The PDK used here is IHP SG13G2 with a modified .lib file: the timing, capacitance and power values were changed, while the .lef, .gds and wire RC files are unchanged. All results below are for the modified .lib, and differ from what the original PDK gives.

File: src/rtl/fetch_seq_pkg.sv
// Shared definitions for the instruction fetch sequencer: FSM state encoding
// and default memory geometry / reset PC.
package fetch_seq_pkg;

   localparam int ADDR_W_DEF   = 10;
   localparam int DATA_W_DEF   = 32;
   localparam int RESET_PC_DEF = 0;

   typedef enum logic [1:0] {
      ST_IDLE  = 2'd0,
      ST_LOAD  = 2'd1,
      ST_FETCH = 2'd2,
      ST_HALT  = 2'd3
   } state_e;

endpackage

File: src/rtl/fetch_pc.sv
// Program counter for the fetch sequencer: redirect load (target+1), increment
// with natural wrap, restart to the reset PC, otherwise hold.
module fetch_pc #(
   parameter int                ADDR_W   = 10,
   parameter logic [ADDR_W-1:0] RESET_PC = '0
) (
   input  logic              clk,
   input  logic              rst_n,
   input  logic              i_restart,
   input  logic              i_inc,
   input  logic              i_redirect,
   input  logic [ADDR_W-1:0] i_redirect_pc,
   output logic [ADDR_W-1:0] o_pc
);

   localparam logic [ADDR_W-1:0] PC_ONE = ADDR_W'(1);

   logic [ADDR_W-1:0] r_pc;
   logic [ADDR_W-1:0] w_pc_nxt;

   // Next-PC selection; redirect already issues its target, so resume one past it
   always_comb begin
      w_pc_nxt = r_pc;
      if (i_redirect) begin
         w_pc_nxt = i_redirect_pc + PC_ONE;
      end else if (i_inc) begin
         w_pc_nxt = r_pc + PC_ONE;
      end else if (i_restart) begin
         w_pc_nxt = RESET_PC;
      end else begin
         w_pc_nxt = r_pc;
      end
   end

   // PC register
   always_ff @(posedge clk or negedge rst_n) begin
      if (!rst_n) begin
         r_pc <= RESET_PC;
      end else begin
         r_pc <= w_pc_nxt;
      end
   end

   assign o_pc = r_pc;

endmodule

File: src/rtl/fetch_sequencer.sv
// Owns the instruction RAM port, arbitrating loader writes against fetch, and
// delivers fetched words to decode. Optional macro FETCH_COUNT_EN adds o_fetch_count.
module fetch_sequencer
   import fetch_seq_pkg::*;
#(
   parameter int ADDR_W   = ADDR_W_DEF,
   parameter int DATA_W   = DATA_W_DEF,
   parameter int RESET_PC = RESET_PC_DEF
) (
   input  logic              clk,
   input  logic              rst_n,
   input  logic              i_load_req,
   input  logic [ADDR_W-1:0] i_load_addr,
   input  logic [DATA_W-1:0] i_load_data,
   output logic              o_load_gnt,
   input  logic              i_run,
   input  logic              i_stall,
   input  logic              i_redirect,
   input  logic [ADDR_W-1:0] i_redirect_pc,
   input  logic              i_halt,
   output logic [ADDR_W-1:0] o_mem_addr,
   output logic              o_mem_we,
   output logic [DATA_W-1:0] o_mem_wdata,
   input  logic [DATA_W-1:0] i_mem_rdata,
   output logic [DATA_W-1:0] o_instr,
   output logic [ADDR_W-1:0] o_instr_pc,
   output logic              o_instr_valid,
   output logic [1:0]        o_state
`ifdef FETCH_COUNT_EN
   ,output logic [31:0]      o_fetch_count
`endif
);

   localparam logic [ADDR_W-1:0] RESET_PC_V = ADDR_W'(RESET_PC);

   state_e            r_state;
   state_e            w_state_nxt;
   logic              r_iss_vld;
   logic [ADDR_W-1:0] r_iss_addr;
   logic [DATA_W-1:0] r_instr;
   logic [ADDR_W-1:0] r_instr_pc;
   logic              r_instr_valid;

   logic              w_iss_vld_nxt;
   logic [ADDR_W-1:0] w_iss_addr_nxt;
   logic [DATA_W-1:0] w_instr_nxt;
   logic [ADDR_W-1:0] w_instr_pc_nxt;
   logic              w_instr_valid_nxt;
   logic [ADDR_W-1:0] w_pc;
   logic              w_pc_inc;
   logic              w_pc_redirect;
   logic              w_pc_restart;
   logic [ADDR_W-1:0] w_mem_addr;
   logic              w_mem_we;
   logic              w_load_gnt;
`ifdef FETCH_COUNT_EN
   logic              w_cnt_clr;
   logic [31:0]       r_fetch_count;
`endif

   fetch_pc #(
      .ADDR_W   (ADDR_W),
      .RESET_PC (RESET_PC_V)
   ) u_pc (
      .clk           (clk),
      .rst_n         (rst_n),
      .i_restart     (w_pc_restart),
      .i_inc         (w_pc_inc),
      .i_redirect    (w_pc_redirect),
      .i_redirect_pc (i_redirect_pc),
      .o_pc          (w_pc)
   );

   // Next-state, memory-port arbitration and issue/capture control
   always_comb begin
      w_state_nxt       = r_state;
      w_iss_vld_nxt     = r_iss_vld;
      w_iss_addr_nxt    = r_iss_addr;
      w_instr_nxt       = r_instr;
      w_instr_pc_nxt    = r_instr_pc;
      w_instr_valid_nxt = r_instr_valid;
      w_pc_inc          = 1'b0;
      w_pc_redirect     = 1'b0;
      w_pc_restart      = 1'b0;
      w_mem_addr        = w_pc;
      w_mem_we          = 1'b0;
      w_load_gnt        = 1'b0;
`ifdef FETCH_COUNT_EN
      w_cnt_clr         = 1'b0;
`endif
      case (r_state)
         ST_IDLE: begin
            if (i_load_req) begin
               w_state_nxt = ST_LOAD;
            end else if (i_run) begin
               w_state_nxt  = ST_FETCH;
               w_pc_restart = 1'b1;
`ifdef FETCH_COUNT_EN
               w_cnt_clr    = 1'b1;
`endif
            end else begin
               w_state_nxt = ST_IDLE;
            end
         end
         ST_LOAD: begin
            w_load_gnt = i_load_req;
            w_mem_we   = i_load_req;
            w_mem_addr = i_load_addr;
            if (i_load_req) begin
               w_state_nxt = ST_LOAD;
            end else begin
               w_state_nxt = ST_IDLE;
            end
         end
         ST_FETCH: begin
            if (i_halt || !i_run) begin
               w_state_nxt       = ST_HALT;
               w_iss_vld_nxt     = 1'b0;
               w_instr_valid_nxt = 1'b0;
               w_mem_addr        = r_iss_addr;
            end else if (i_redirect) begin
               // Squash the in-flight word and issue the target immediately
               w_pc_redirect     = 1'b1;
               w_mem_addr        = i_redirect_pc;
               w_iss_addr_nxt    = i_redirect_pc;
               w_iss_vld_nxt     = 1'b1;
               w_instr_valid_nxt = 1'b0;
            end else if (i_stall) begin
               // Re-present the in-flight address so its data is still there on release
               w_mem_addr = r_iss_addr;
            end else begin
               w_mem_addr     = w_pc;
               w_iss_addr_nxt = w_pc;
               w_iss_vld_nxt  = 1'b1;
               w_pc_inc       = 1'b1;
               if (r_iss_vld) begin
                  w_instr_nxt       = i_mem_rdata;
                  w_instr_pc_nxt    = r_iss_addr;
                  w_instr_valid_nxt = 1'b1;
               end else begin
                  w_instr_valid_nxt = 1'b0;
               end
            end
         end
         ST_HALT: begin
            w_instr_valid_nxt = 1'b0;
            w_mem_addr        = r_iss_addr;
            if (!i_run) begin
               w_state_nxt = ST_IDLE;
            end else begin
               w_state_nxt = ST_HALT;
            end
         end
         default: begin
            w_state_nxt = ST_IDLE;
         end
      endcase
   end

   // State, issue tracking and decode-facing output registers
   always_ff @(posedge clk or negedge rst_n) begin
      if (!rst_n) begin
         r_state       <= ST_IDLE;
         r_iss_vld     <= 1'b0;
         r_iss_addr    <= '0;
         r_instr       <= '0;
         r_instr_pc    <= '0;
         r_instr_valid <= 1'b0;
      end else begin
         r_state       <= w_state_nxt;
         r_iss_vld     <= w_iss_vld_nxt;
         r_iss_addr    <= w_iss_addr_nxt;
         r_instr       <= w_instr_nxt;
         r_instr_pc    <= w_instr_pc_nxt;
         r_instr_valid <= w_instr_valid_nxt;
      end
   end

`ifdef FETCH_COUNT_EN
   // Saturating count of words accepted by decode
   always_ff @(posedge clk or negedge rst_n) begin
      if (!rst_n) begin
         r_fetch_count <= 32'd0;
      end else if (w_cnt_clr) begin
         r_fetch_count <= 32'd0;
      end else if (r_instr_valid && !i_stall && (r_fetch_count != 32'hFFFF_FFFF)) begin
         r_fetch_count <= r_fetch_count + 32'd1;
      end else begin
         r_fetch_count <= r_fetch_count;
      end
   end

   assign o_fetch_count = r_fetch_count;
`endif

   assign o_load_gnt    = w_load_gnt;
   assign o_mem_we      = w_mem_we;
   assign o_mem_addr    = w_mem_addr;
   assign o_mem_wdata   = i_load_data;
   assign o_instr       = r_instr;
   assign o_instr_pc    = r_instr_pc;
   assign o_instr_valid = r_instr_valid;
   assign o_state       = r_state;

endmodule

File: config.mk
export PLATFORM = ihp-sg13g2
export DESIGN_NAME = fetch_sequencer
export DESIGN_NICKNAME = d
export VERILOG_FILES = /design/src/rtl/fetch_seq_pkg.sv /design/src/rtl/fetch_pc.sv /design/src/rtl/fetch_sequencer.sv
export SDC_FILE = /design/constraint.sdc
export NUM_CORES = 1
export LEC_CHECK = 0
export ABC_AREA = 1
export BUFFER_PORTS_ARGS = -buffer_cell sg13g2_buf_2
export CAP_MARGIN = 20
export CORE_AREA = 20 20 131 134
export DETAILED_ROUTE_END_ITERATION = 10
export DIE_AREA = 0 0 151 154
export GPL_ROUTABILITY_DRIVEN = 0
export LIB_FILES = /design/modified/sg13g2_stdcell_typ_1p20V_25C.lib
export PLACE_DENSITY = 0.83
export SETUP_SLACK_MARGIN = 0.15
export SYNTH_ARGS = -nofsm -noshare
export SYNTH_HDL_FRONTEND = slang
export SYNTH_SLANG_ARGS = --single-unit
File: constraint.sdc
create_clock -name clk -period 4 [get_ports clk]
set_input_delay 0.4 -clock clk [delete_from_list [all_inputs] [get_ports clk]]
set_output_delay 0.4 -clock clk [all_outputs]
set_load 0.03 [all_outputs]
File: ihp-sg13g2_excerpts/config.mk
# Excerpt of ihp-sg13g2/config.mk
# A value set with ?= is a default, which the design's own settings replace.
export DONT_USE_CELLS += \
sg13g2_lgcp_1 \
sg13g2_sighold \
sg13g2_slgcp_1 \
sg13g2_dfrbp_2
export IO_PLACER_V ?= Metal2
export IO_PLACER_H ?= Metal3
export CORE_MARGIN ?= 17.5
export PLACE_DENSITY ?= 0.65
export MIN_ROUTING_LAYER    ?= Metal2
export MAX_ROUTING_LAYER    ?= Metal5
File: ihp-sg13g2_excerpts/tech.lef
# Excerpt of ihp-sg13g2/lef/sg13g2_tech.lef
LAYER Metal2
  TYPE ROUTING ;
  DIRECTION VERTICAL ;
  PITCH 0.48 ;
  WIDTH 0.20 ;
END Metal2
LAYER Metal3
  TYPE ROUTING ;
  DIRECTION HORIZONTAL ;
  PITCH 0.42 ;
  WIDTH 0.20 ;
END Metal3
LAYER Metal4
  TYPE ROUTING ;
  DIRECTION VERTICAL ;
  PITCH 0.48 ;
  WIDTH 0.20 ;
END Metal4
LAYER Metal5
  TYPE ROUTING ;
  DIRECTION HORIZONTAL ;
  PITCH 0.42 ;
  WIDTH 0.20 ;
END Metal5
# Excerpt of ihp-sg13g2/lef/sg13g2_stdcell.lef
SITE CoreSite
  CLASS CORE ;
  SIZE 0.48 BY 3.78 ;
END CoreSite
File: ihp-sg13g2_excerpts/setRC.tcl
# Excerpt of ihp-sg13g2/setRC.tcl
# kohm/um and pF/um, for estimates until the routed wires are extracted.
set_layer_rc -layer Metal2 -resistance 2.53519E-03 -capacitance 1.69121E-04
set_layer_rc -layer Metal3 -resistance 1.54329E-03 -capacitance 1.82832E-04
set_layer_rc -layer Metal4 -resistance 6.31424E-04 -capacitance 1.66454E-04
set_layer_rc -layer Metal5 -resistance 6.84051E-04 -capacitance 8.57431E-05
set_wire_rc -signal -resistance 2.07259E-03 -capacitance 1.73072E-04
set_wire_rc -clock -resistance 2.48603E-03 -capacitance 1.44812E-04
File: ihp-sg13g2_excerpts/modified/cells.lib
/* Modified .lib (not the original IHP SG13G2 values) */
/* An excerpt, not the whole library; the values are the modified ones that the flow read. It holds,
   for a selection of cell families, the type with the most instances after synthesis of run 1. Some
   cells of the worst setup path after synthesis of run 1 are included. Delay tables are given for
   some arcs of that path, cut to the rows and columns near its slews and loads. Where several
   tables fit an arc's edges, the slowest sets its delay; tables that set no delay on this path are
   left out. Further tables are examples, with their first few index points only. Other cells,
   attributes and tables are omitted. */
/* /design/modified/sg13g2_stdcell_typ_1p20V_25C.lib (modified) */
library (sg13g2_stdcell_typ_1p20V_25C) {
  delay_model : table_lookup;
  capacitive_load_unit (1,pf);
  leakage_power_unit : "1pW";
  time_unit : "1ns";
  voltage_unit : "1V";
  input_threshold_pct_fall : 50;
  input_threshold_pct_rise : 50;
  nom_voltage : 1.2;
  output_threshold_pct_fall : 50;
  output_threshold_pct_rise : 50;
  slew_lower_threshold_pct_fall : 20;
  slew_lower_threshold_pct_rise : 20;
  slew_upper_threshold_pct_fall : 80;
  slew_upper_threshold_pct_rise : 80;
  power_lut_template (POWER_7x7ds1) {
    variable_1 : input_transition_time;
    variable_2 : total_output_net_capacitance;
  }
  lu_table_template (TIMING_DELAY_7x7ds1) {
    variable_1 : input_net_transition;
    variable_2 : total_output_net_capacitance;
  }
  power_lut_template (passive_POWER_7x1ds1) {
    variable_1 : input_transition_time;
  }
  cell (sg13g2_a21oi_1) {
    area : 9.072;
    cell_leakage_power : 148.82;
    pin (Y) {
      direction : "output";
      function : "!((A1*A2)+B1)";
      max_capacitance : 0.3;
      timing () {
        related_pin : "A1";
        timing_sense : negative_unate;
        timing_type : combinational;
        cell_fall (TIMING_DELAY_7x7ds1) {
          index_1 ("0.0966, 0.174, 0.3294");
          index_2 ("0.001, 0.0234");
          values ( \
            "0.061083, 0.156895", \
            "0.077311, 0.18978", \
            "0.0997912, 0.241859" \
          );
        }
      }
    }
    pin (A1) {
      direction : "input";
      capacitance : 0.00325503;
    }
    pin (A2) {
      direction : "input";
      capacitance : 0.00329345;
    }
    pin (B1) {
      direction : "input";
      capacitance : 0.00310855;
    }
  }
  cell (sg13g2_buf_1) {
    area : 7.2576;
    cell_leakage_power : 168.785;
    pin (X) {
      direction : "output";
      function : "A";
      max_capacitance : 0.3;
    }
    pin (A) {
      direction : "input";
      capacitance : 0.00187861;
    }
  }
  cell (sg13g2_buf_4) {
    area : 14.5152;
    pin (X) {
      direction : "output";
      function : "A";
      max_capacitance : 1.2;
      timing () {
        related_pin : "A";
        timing_sense : positive_unate;
        timing_type : combinational;
        cell_rise (TIMING_DELAY_7x7ds1) {
          index_1 ("0.0186, 0.0966, 0.174");
          index_2 ("0.001, 0.0936, 0.156");
          values ( \
            "0.0786576, 0.162584, 0.211448", \
            "0.124944, 0.210183, 0.258793", \
            "0.157697, 0.245681, 0.294103" \
          );
        }
      }
    }
    pin (A) {
      direction : "input";
      capacitance : 0.00307278;
    }
  }
  cell (sg13g2_dfrbpq_1) {
    area : 48.9888;
    cell_leakage_power : 403.308;
    pin (Q) {
      direction : "output";
      function : "IQ";
      max_capacitance : 0.3;
      timing () {
        related_pin : "CLK";
        timing_sense : non_unate;
        timing_type : rising_edge;
        cell_rise (TIMING_DELAY_7x7ds1) {
          index_1 ("0.0186, 0.0966");
          index_2 ("0.001, 0.0234, 0.039");
          values ( \
            "0.175069, 0.248143, 0.296657", \
            "0.217149, 0.290866, 0.33951" \
          );
        }
      }
    }
    pin (CLK) {
      direction : "input";
      capacitance : 0.00252041;
      internal_power () {
        rise_power (passive_POWER_7x1ds1) {
          index_1 ("0.0186, 0.0966, 0.174");
          values ( \
            "0.00695948, 0.00671611, 0.00673275" \
          );
        }
      }
    }
    pin (D) {
      direction : "input";
      capacitance : 0.00129185;
    }
    pin (RESET_B) {
      direction : "input";
      capacitance : 0.00462886;
    }
    ff (IQ,IQN) {
      clear : "RESET_B'";
      clocked_on : "CLK";
      next_state : "D";
    }
  }
  cell (sg13g2_inv_1) {
    area : 5.4432;
    cell_leakage_power : 51.6626;
    pin (Y) {
      direction : "output";
      function : "!(A)";
      max_capacitance : 0.3;
      timing () {
        related_pin : "A";
        timing_sense : negative_unate;
        timing_type : combinational;
        cell_rise (TIMING_DELAY_7x7ds1) {
          index_1 ("0.0186, 0.0966, 0.174");
          index_2 ("0.001, 0.0234, 0.039, 0.0648");
          values ( \
            "0.0185082, 0.0764072, 0.115323, 0.179564", \
            "0.0358501, 0.114641, 0.155108, 0.219556", \
            "0.0445134, 0.144927, 0.190113, 0.257358" \
          );
        }
      }
    }
    pin (A) {
      direction : "input";
      capacitance : 0.00306817;
    }
  }
  cell (sg13g2_mux2_1) {
    area : 18.144;
    cell_leakage_power : 396.606;
    pin (X) {
      direction : "output";
      function : "(!S*A0)+(S*A1)";
      max_capacitance : 0.3;
      timing () {
        related_pin : "A0";
        timing_sense : positive_unate;
        timing_type : combinational;
        cell_rise (TIMING_DELAY_7x7ds1) {
          index_1 ("0.0186, 0.0966");
          index_2 ("0.001, 0.0234, 0.039");
          values ( \
            "0.108867, 0.206182, 0.267351", \
            "0.157805, 0.255578, 0.31688" \
          );
        }
      }
      internal_power () {
        related_pin : "S";
        rise_power (POWER_7x7ds1) {
          index_1 ("0.0186, 0.0966");
          index_2 ("0.001, 0.0234, 0.039");
          values ( \
            "0.00580913, 0.00605272, 0.00607032", \
            "0.00575068, 0.00598191, 0.00601928" \
          );
        }
      }
    }
    pin (A0) {
      direction : "input";
      capacitance : 0.00328105;
    }
    pin (A1) {
      direction : "input";
      capacitance : 0.00340384;
    }
    pin (S) {
      direction : "input";
      capacitance : 0.00595937;
    }
  }
  cell (sg13g2_nand2_1) {
    area : 7.2576;
    cell_leakage_power : 61.7467;
    pin (Y) {
      direction : "output";
      function : "!(A*B)";
      max_capacitance : 0.3;
      internal_power () {
        related_pin : "B";
        rise_power (POWER_7x7ds1) {
          index_1 ("0.0186, 0.0966, 0.174");
          index_2 ("0.001, 0.0234, 0.039");
          values ( \
            "0.000939893, 0.00101098, 0.00099909", \
            "0.000866389, 0.000945391, 0.000947895", \
            "0.000922445, 0.000915678, 0.000933558" \
          );
        }
      }
    }
    pin (A) {
      direction : "input";
      capacitance : 0.00245304;
    }
    pin (B) {
      direction : "input";
      capacitance : 0.0025314;
    }
  }
  cell (sg13g2_nand4_1) {
    area : 10.8864;
    pin (Y) {
      direction : "output";
      function : "!(A*B*C*D)";
      max_capacitance : 0.3;
      timing () {
        related_pin : "A";
        timing_sense : negative_unate;
        timing_type : combinational;
        cell_fall (TIMING_DELAY_7x7ds1) {
          index_1 ("0.0186, 0.0966, 0.174");
          index_2 ("0.001, 0.0234, 0.039");
          values ( \
            "0.0634278, 0.262193, 0.398174", \
            "0.092445, 0.299146, 0.435636", \
            "0.11289, 0.336047, 0.473396" \
          );
        }
      }
    }
    pin (A) {
      direction : "input";
      capacitance : 0.00244038;
    }
    pin (B) {
      direction : "input";
      capacitance : 0.00255879;
    }
    pin (C) {
      direction : "input";
      capacitance : 0.00257471;
    }
    pin (D) {
      direction : "input";
      capacitance : 0.00254944;
    }
  }
  cell (sg13g2_nor2_1) {
    area : 7.2576;
    cell_leakage_power : 105.313;
    pin (Y) {
      direction : "output";
      function : "!(A+B)";
      max_capacitance : 0.3;
      timing () {
        related_pin : "B";
        timing_sense : negative_unate;
        timing_type : combinational;
        cell_fall (TIMING_DELAY_7x7ds1) {
          index_1 ("0.0186, 0.0966, 0.174");
          index_2 ("0.001, 0.0234");
          values ( \
            "0.0265458, 0.0892261", \
            "0.0522678, 0.144935", \
            "0.0659978, 0.18653" \
          );
        }
      }
    }
    pin (A) {
      direction : "input";
      capacitance : 0.0031319;
    }
    pin (B) {
      direction : "input";
      capacitance : 0.00300663;
    }
  }
  cell (sg13g2_o21ai_1) {
    area : 9.072;
    cell_leakage_power : 146.902;
    pin (Y) {
      direction : "output";
      function : "!((A1+A2)*B1)";
      max_capacitance : 0.3;
      timing () {
        related_pin : "B1";
        timing_sense : negative_unate;
        timing_type : combinational;
        when : "(!A1 * A2)";
        cell_rise (TIMING_DELAY_7x7ds1) {
          index_1 ("0.0186, 0.0966");
          index_2 ("0.001, 0.0234, 0.039");
          values ( \
            "0.0238523, 0.0945153, 0.142097", \
            "0.0454927, 0.134003, 0.18262" \
          );
        }
      }
    }
    pin (A1) {
      direction : "input";
      capacitance : 0.00370871;
    }
    pin (A2) {
      direction : "input";
      capacitance : 0.00367466;
    }
    pin (B1) {
      direction : "input";
      capacitance : 0.00353059;
    }
  }
  cell (sg13g2_or2_1) {
    area : 9.072;
    cell_leakage_power : 88.4691;
    pin (X) {
      direction : "output";
      function : "(A+B)";
      max_capacitance : 0.3;
      timing () {
        related_pin : "A";
        timing_sense : positive_unate;
        timing_type : combinational;
        cell_rise (TIMING_DELAY_7x7ds1) {
          index_1 ("0.0186, 0.0966, 0.174");
          index_2 ("0.001, 0.0234, 0.039");
          values ( \
            "0.0496027, 0.10766, 0.145881", \
            "0.0823068, 0.140825, 0.179092", \
            "0.103397, 0.16268, 0.200912" \
          );
        }
      }
    }
    pin (A) {
      direction : "input";
      capacitance : 0.00222187;
    }
    pin (B) {
      direction : "input";
      capacitance : 0.00206741;
    }
  }
}
# results with the modified .lib
Yosys cells after proc, flatten, opt, wreduce, memory -nomap -nowiden

Index checks and enable logic that the tools add are counted.

Register bits after elaboration: 66
Input bits: 91
Word-level logic and storage cells: 58

Add/subtract/negate cells: 2
Equal/unequal tests: 6
Multiplexer cells: 32
Bitwise logic cells: 3
Reduce and logical (&&, ||, !) cells: 8

Operators by type and width:

| kind                  | count |
|---|---|
| $mux 10               | 6 |
| $pmux 10 s3           | 1 |
| $add 10x1->10 const B | 2 |
| $mux 1                | 19 |
| $mux 2                | 4 |
| $pmux 2 s4            | 1 |
| $reduce_and 5->1      | 1 |
| $eq 2x2->1 const B    | 2 |
| $ne 4x4->1 const B    | 1 |
| $reduce_and 2->1      | 2 |
| $ne 3x1->1 const B    | 1 |
| $not 1->1             | 3 |
| $reduce_bool 3->1     | 1 |
| $eq 2x1->1 const B    | 1 |
| $logic_not 2->1       | 1 |
| $ne 2x2->1 const B    | 1 |
| $pmux 1 s2            | 1 |
| $reduce_bool 2->1     | 1 |
| $logic_not 1->1       | 1 |
| $logic_or 1x1->1      | 1 |

Longest topological paths before layout

Gate-level depths: netlist of run 1.

Depth after elaboration: 6
Gate-level depth with buffers: 11
Gate-level depth less buffers: 10

By module

From an unflattened synthesis of run 1, not the netlist that was laid out.

Cells, all modules: 514
Area total of the unflattened synthesis: 6,838.4 um^2

Modules (own cells, without submodules):

| module          | instances | cells an instance | area each (um^2) |
|---|---|---|---|
| fetch_sequencer | 1         | 410               | 5,584.7 |
| fetch_pc        | 1         | 104               | 1,253.7 |

Worst setup path before layout of run 1

Ideal clock, no wire load.

Path type: input to output
From: input port i_run
To: output port o_mem_addr[1]
Arrival: 1.310 ns
Required time: 3.600 ns
Slack: 2.290 ns
Cell stages on the path: 8
Buffers on the path: 1
Cell sequence: nor2b_2 inv_1 buf_4 nor2_1 inv_1 a21oi_1 o21ai_1 nand4_1

Longest elaborated chain between the ends: 4

Ends and longest elaborated chain:

| element            | line                   | source |
|---|---|---|
| start: declaration | fetch_sequencer.sv:16  | `input logic i_run,` |
| $logic_not 1->1    | -                      |  |
| $logic_or 1x1->1   | fetch_sequencer.sv:116 | `if (i_halt \|\| !i_run) begin` |
| $mux 10            | fetch_sequencer.sv:116 |  |
| $pmux 10 s3        | fetch_sequencer.sv:91  | `case (r_state)` |
| end: declaration   | fetch_sequencer.sv:21  | `output logic [ADDR_W-1:0] o_mem_addr,` |

Every way passes these cells.

Final worst setup path of run 1

From: register r_state[1], in the netlist o_state[1]
To: register r_instr[28], in the netlist o_instr[28]

Longest elaborated chain between the ends: 2

Ends and longest elaborated chain:

| element                    | line                   | source |
|---|---|---|
| start: declaration         | fetch_sequencer.sv:36  | `state_e r_state;` |
| start signal: assignment   | fetch_sequencer.sv:170 | `r_state <= w_state_nxt;` |
| $eq 2x2->1                 | fetch_sequencer.sv:91  |  |
| $reduce_and 5->1 (no line) | -                      |  |
| end signal: assignment     | fetch_sequencer.sv:173 | `r_instr <= w_instr_nxt;` |
| end: declaration           | fetch_sequencer.sv:40  | `logic [DATA_W-1:0] r_instr;` |

Every way passes these cells.
A chain may end at the register's enable or synchronous reset.

Cells and area after synthesis of run 1, for the excerpt's cell types

Instances and area:

| cell type                     | count | total area (um^2) |
|---|---|---|
| nand2_1                       | 73    | 529.8 |
| dfrbpq_1                      | 66    | 3,233.3 |
| inv_1                         | 45    | 244.9 |
| buf_1                         | 39    | 283.0 |
| o21ai_1                       | 38    | 344.7 |
| mux2_1                        | 32    | 580.6 |
| a21oi_1                       | 18    | 163.3 |
| nor2_1                        | 14    | 101.6 |
| nand4_1                       | 7     | 76.2 |
| buf_4                         | 2     | 29.0 |
| or2_1                         | 1     | 9.1 |
| types not in the excerpt (15) | 51    | 627.3 |
| total                         | 386   | 6,222.9 |

Slew, load and delay along the worst setup path after synthesis of run 1

Ideal clock, no wire load.

Path type: input to output
Input arrival: 0.4000 ns

Arcs:

| cell type | pins     | edges        | input slew (ns) | load capacitance (pF) | arc delay (ns) | output arrival (ns) |
|---|---|---|---|---|---|---|
| nor2b_2   | B_N -> Y | fall -> fall | 0.0000          | 0.0098                | 0.0879         | 0.4879 |
| inv_1     | A -> Y   | fall -> rise | 0.0393          | 0.0091                | 0.0461         | 0.5341 |
| buf_4     | A -> X   | rise -> rise | 0.0435          | 0.0374                | 0.1266         | 0.6606 |
| nor2_1    | B -> Y   | rise -> fall | 0.0604          | 0.0054                | 0.0559         | 0.7166 |
| inv_1     | A -> Y   | fall -> rise | 0.0390          | 0.0324                | 0.1089         | 0.8255 |
| a21oi_1   | A1 -> Y  | rise -> fall | 0.1246          | 0.0034                | 0.0780         | 0.9035 |
| o21ai_1   | B1 -> Y  | fall -> rise | 0.0524          | 0.0061                | 0.0511         | 0.9546 |
| nand4_1   | A -> Y   | rise -> fall | 0.0926          | 0.0300                | 0.3550         | 1.3095 |

Arrival: 1.3095 ns
Required time: 3.6000 ns
Slack: 2.2905 ns

# results with the modified .lib
==> results of run 1 <==
==> sequential cells by signal (all words and copies together), names as in the netlist <==
| name | cells |
|---|---|
| u_pc.o_pc | 10 |
| o_instr | 32 |
| r_iss_vld | 1 |
| o_instr_pc | 10 |
| r_iss_addr | 10 |
| o_instr_valid | 1 |
| o_state | 2 |
==> where the power goes <==
part	internal [mW]	total, mW	switching [mW]
clock network	0.211	0.386	0.174
registers	0.706	0.768	0.0617
logic	0.130	0.525	0.395
==> metal layers <==
metal | vias to the layer above | GRT usage (%) | wire [um] | part of all wire (%)
Metal5 | - | 0 | 0 | 0
Metal4 | 0 | 0.5254 | 750 | 5.6
Metal3 | 127 | 12.18 | 6152 | 46
Metal2 | 1322 | 18.95 | 6486 | 48
Metal1 | 1548 | - | - | -
==> cell families (layout without fill, tap and decap cells) <==
kind of cell / after synthesis / after routing / share of synthesized area [%]
simple gates: 121 / 121 / 15.57
buf+inv: 93 / 219 / 11.60
compound gates: 74 / 74 / 11.54
flops: 66 / 66 / 51.96
mux: 32 / 32 / 9.330
==> worst max-delay path, cell delays in order (launching register included) <==
cell      delay, ns
dfrbpq_1       0.27
inv_2          0.06
nor2_2         0.14
inv_1          0.12
nor2_2         0.16
nand2_2        0.14
inv_4          0.07
nand2_2        0.07
buf_1          0.14
buf_1          0.22
buf_1          0.27
mux2_1         0.27
==> stage by stage <==
step	power, mW	std cells
after floorplan	1.111	386
final	1.678	512
after global routing	1.779	512
after CTS	1.691	512
after detailed placement	1.298	481
after global placement	1.281	481
==> synth_stat cells <==
master / instances
a21oi_1: 18
a221oi_1: 4
a22oi_1: 14
buf_1: 39
buf_16: 2
buf_2: 1
buf_4: 2
buf_8: 2
dfrbpq_1: 66
inv_1: 45
inv_2: 1
inv_4: 1
mux2_1: 32
nand2_1: 73
nand2_2: 2
nand2b_1: 1
nand3_1: 15
nand3b_1: 1
nand4_1: 7
nor2_1: 14
nor2_2: 3
nor2b_1: 1
nor2b_2: 1
nor3_1: 2
o21ai_1: 38
or2_1: 1
==> cell usage in the layout, fill, tap and decap left out <==
cell	count
nor2b_2	1
nor3_1	2
buf_2	115
nand2_2	2
a22oi_1	14
nand2b_1	1
buf_8	16
a21oi_1	18
inv_2	1
nor2_1	14
dfrbpq_1	66
nand4_1	7
mux2_1	32
buf_4	1
a221oi_1	4
nand3_1	15
nand3b_1	1
nand2_1	73
o21ai_1	38
inv_1	59
inv_4	1
nor2b_1	1
nor2_2	3
buf_1	26
or2_1	1
==> layout make-up <==
cell class	instances	area, sq um	area share (%)
repair buffers	141	1232	16.50
inverters	47	263.1	3.525
multi-input cells	227	2268	30.38
clock buffers	17	391.9	5.250
clock inverters	14	76.20	1.021
flip-flops and latches	66	3233	43.32
==> path summary, 6_finish.rpt <==
path                               start             to  slack, ns  depth (start not counted)
max in group asynchronous          rst_n    o_instr[10]       2.67                          5
max reg2reg                   o_state[1]    o_instr[28]       1.93                         11
min reg2reg                o_instr_pc[8]  o_instr_pc[8]       0.32                          2
max                           o_state[1]    o_instr[28]       1.93                         11
min                           i_load_req     o_state[0]       0.26                          3
min in group asynchronous          rst_n    o_instr[27]       0.28                          1
==> impl_metrics.tcl, run 1 <==
set metrics [dict create \
    synth_nets 477 \
    report.final.slew_viol_count 0 \
    fp.dieW_um 151 \
    die-area_sq_um 23250 \
    finalHoldViolations 0 \
    post_cts_resized 0 \
    clock-sinks 66 \
    ant_nets 0 \
    syn_area_sq_um 6223 \
    io_buffers 115 \
    yosysSeqAreaShare_pct 51.96 \
    worst_slew_pin_slew_ns 0.2833 \
    holdWs_ns 0.2601 \
    postCtsSetupRepairBufs 0 \
    initial_utilization_pct 51.42 \
    final_nets 591 \
    fmax_mhz 483.1 \
    ctsLongestPathBuffers 2 \
    vias 2997 \
    firstDrtPassIters 4 \
    utilization_pct 61.68 \
    num_rows 29 \
    fin_ws_ns 1.930 \
    fill_cells 603 \
    syn_area_per_cell_sq_um 16.12 \
    ys_warn_count 1 \
    dp_hpwl_um 11060 \
    fp.coreArea_sq_um 12100 \
    critPathLaunchType "register" \
    flow.area_growth_from_synthesis_pct 19.94 \
    drt-total-wl_um 13390 \
    fin_setup_tns_ns 0 \
    critPathArrivalTime_ns 2.28 \
    tap_cells 0 \
    antenna_found_initial 0 \
    die_y_um 154 \
    drv_cap 0 \
    fin_skew_ns 0.002648 \
    cp.required_ns 4.21 \
    tritoncts.num_buffers 17 \
    grt_max_degree 17 \
    grt_pass1_vias 2987 \
    post-route-drc-count 0 \
    clk_pin_slew_ns 0.03 \
    drv_fanout 1 \
    power_density_nw_per_um2 224.8 \
    clk_latency_ns 0.35 \
    timing.slew.headroom_pct 88.70 \
    first_iter_violations 190 \
    status "complete, but fails checks" \
    finalSetupViolCount 0 \
    rsz0062_at_grt "no" \
    critPathKind "register to register" \
    worst_setup_path_end_kind "register" \
    p_leak_nw 409.2 \
    ys_types 26 \
    ios 180 \
    design_area_sq_um 7464 \
    violations "max-fanout violations" \
    synth-seq-cells 66 \
    worstPathMaxFanout 8 \
    grtUsageTotal_pct 7.739 \
    grt_pass1_wl_um 19920 \
    period_share_pct 51.75 \
    fin_crit_ns 2.070 \
    vdd_drop_max_uv 3090 \
    grt-ovfl-total 0 \
    dpl-instance-area_sq_um 6996 \
    yosysTopAreaCell "dfrbpq_1" \
    diodes 0 \
    synth_top_area_share_pct 51.96 \
    synthCells 386 \
    yosys-top-cells-area "dfrbpq_1 (52%), mux2_1 (9.3%), nand2_1 (8.5%)" \
    cts_max_level 4 \
    cts_tree "done" \
    viasPerCell 5.854 \
    cts_root_buffer "buf_4" \
    hp-class "input port to register" \
    dp_slack_ns 1.820 \
    hold_buffers 0 \
    final_layout_size_suffix_gt1_share_pct 27.34 \
    post_drt_wl_per_cell_um 26.15 \
]
Note: power is estimated with default switching activity, not from simulation.
==> inputs of run 2 (changes only) <==
CORE_AREA = 20 20 135 138   (was 20 20 131 134)
DIE_AREA = 0 0 155 158   (was 0 0 151 154)
PLACE_DENSITY = 0.78   (was 0.83)
clock period = 2.05 ns   (was 4 ns; I/O delays follow)
# results with the modified .lib
==> impl_metrics.tcl, run 2 (synthesized netlist as in run 1, its figures left out) <==
set metrics [dict create \
    drv_cap 0 \
    drv_fanout 1 \
    p_switching_mw 1.246 \
    critPathArrivalTime_ns 1.93 \
    path_cells "inv_2 -> nor2_2 -> inv_1 -> nor2_2 -> nand2_2 -> inv_4 -> nand2_2 -> buf_1 -> mux2_1" \
    grt_max_degree 17 \
    cpMaxStageDelayCell "mux2_1" \
    utilization_pct 57.52 \
    fp.dieW_um 155 \
    tap_cells 0 \
    fin_crit_ns 1.747 \
    viasPerCell 5.961 \
    grt_pass1_wl_um 20970 \
    drt-total-wl_um 14430 \
    die-area_sq_um 24490 \
    clk_latency_ns 0.34 \
    clock-sinks 66 \
    fin_skew_ns 0.004086 \
    ios 180 \
    timing.slew.headroom_pct 88.00 \
    fp.coreArea_sq_um 13010 \
    final_common_cell "buf_2" \
    status "complete, but fails checks" \
    post-route-drc-count 0 \
    num_rows 30 \
    grt-ovfl-total 0 \
    clk_pin_slew_ns 0.04 \
    globalRoutemetal2Util_pct 19.88 \
    rsz0062_at_grt "no" \
    ant_nets 0 \
    holdWs_ns 0.07230 \
    initial_utilization_pct 47.84 \
    grt_pass1_vias 3022 \
    diodes 0 \
    cts_tree "done" \
    final_cell_mix "buf_2 (117), nand2_1 (73), dfrbpq_1 (66), inv_1 (59), o21ai_1 (38)" \
    finalHoldViolations 0 \
    critPathKind "register to register" \
    final_layout_size_suffix_gt1_share_pct 27.63 \
    firstDrtPassIters 4 \
    p_leak_nw 467.2 \
    hold_buffers 0 \
    grt_util_metal4_pct 0.2907 \
    period_share_pct 85.20 \
    switching_share_pct 37.86 \
    post_drt_wl_per_cell_um 28.07 \
    power_density_nw_per_um2 439.8 \
    p_int_mw 2.044 \
    dp_hpwl_um 11710 \
    critPathLaunchType "register" \
    grtUsageTotal_pct 7.882 \
    fin_setup_tns_ns 0 \
    worst_slew_pin_slew_ns 0.3009 \
    hp-class "input port to register" \
    report.final.slew_viol_count 0 \
    worst_setup_path_end_kind "register" \
    cp.required_ns 2.23 \
    grtUsagemetal3_pct 12.39 \
    largest_reg_flops 32 \
    violations "max-fanout violations" \
    slowest_delay_ns 0.32 \
    ctsLongestPathBuffers 2 \
    comb_power_share_pct 31.4 \
    vdd_drop_max_uv 6179 \
    fmax_mhz 572.6 \
    post_cts_resized 0 \
    tritoncts.num_buffers 17 \
    p_clk_share_pct 23.0 \
    flow.area_growth_from_synthesis_pct 20.23 \
    final_nets 593 \
    worstPathMaxFanout 8 \
    io_buffers 115 \
    die_y_um 158 \
    cts_max_level 4 \
    finalSetupViolCount 0 \
    antenna_found_initial 0 \
    p_seq_share_pct 45.6 \
    postCtsSetupRepairBufs 0 \
    busiest_layer "Metal2" \
    vias 3064 \
    first_iter_violations 228 \
    cts_root_buffer "buf_4" \
]
## run 2: worst paths after layout
check                                    from            end  slack [ns]  cells past startpoint
worst min register to register  o_instr_pc[1]  o_instr_pc[1]        0.31                      2
worst max register to register     o_state[1]    o_instr[10]        0.30                      9
min in group asynchronous               rst_n  o_instr_valid        0.14                      1
max in group asynchronous               rst_n    o_instr[20]        1.25                      4
worst max-delay path               o_state[1]    o_instr[10]        0.30                      9
worst min-delay path               i_load_req     o_state[0]        0.07                      3
## run 2: power by group through the flow
stage / clock network, mW / registers [mW] / logic (mW)
finish: 0.757 / 1.50 / 1.03
global route: 0.822 / 1.52 / 1.13
CTS: 0.771 / 1.50 / 1.04
detailed placement: 0 / 1.51 / 1.03
global placement: 0 / 1.50 / 1.01
floorplan: 0 / 1.64 / 0.532
## run 2: stage by stage
| step | instances | area [sq um] | power, mW | worst slack (ns) |
|---|---|---|---|---|
| final | 514 | 7483 | 3.291 | 0.3035 |
| after global routing | 514 | 7483 | 3.472 | 0.1647 |
| after CTS | 514 | 7483 | 3.312 | 0.2972 |
| after detailed placement | 483 | 7014 | 2.539 | 0.2958 |
| after global placement | 483 | 7014 | 2.507 | 0.4119 |
| after floorplan | 386 | 6223 | 2.168 | 0.6699 |
## run 2: per-layer routing
layer	share of wire (%)	up-vias	wire [um]
Metal3	45	141	6505
Metal5	0	-	0
Metal4	5.2	0	749
Metal2	50	1375	7173
Metal1	-	1548	-
## run 2: final cells by class
| type | count | area, sq um |
|---|---|---|
| timing repair buffer | 143 | 1250 |
| clock buffer | 17 | 391.9 |
| fill | 707 | 5527 |
| clock inverter | 14 | 76.20 |
| inverter | 47 | 263.1 |
| sequential | 66 | 3233 |
| multi-input combinational | 227 | 2268 |
## run 2: worst max-delay path, delay by kind of cell (launching register included)
family        cells  cell delay, ns
simple gates      4            0.50
flops             1            0.26
buf+inv           4            0.49
mux               1            0.32
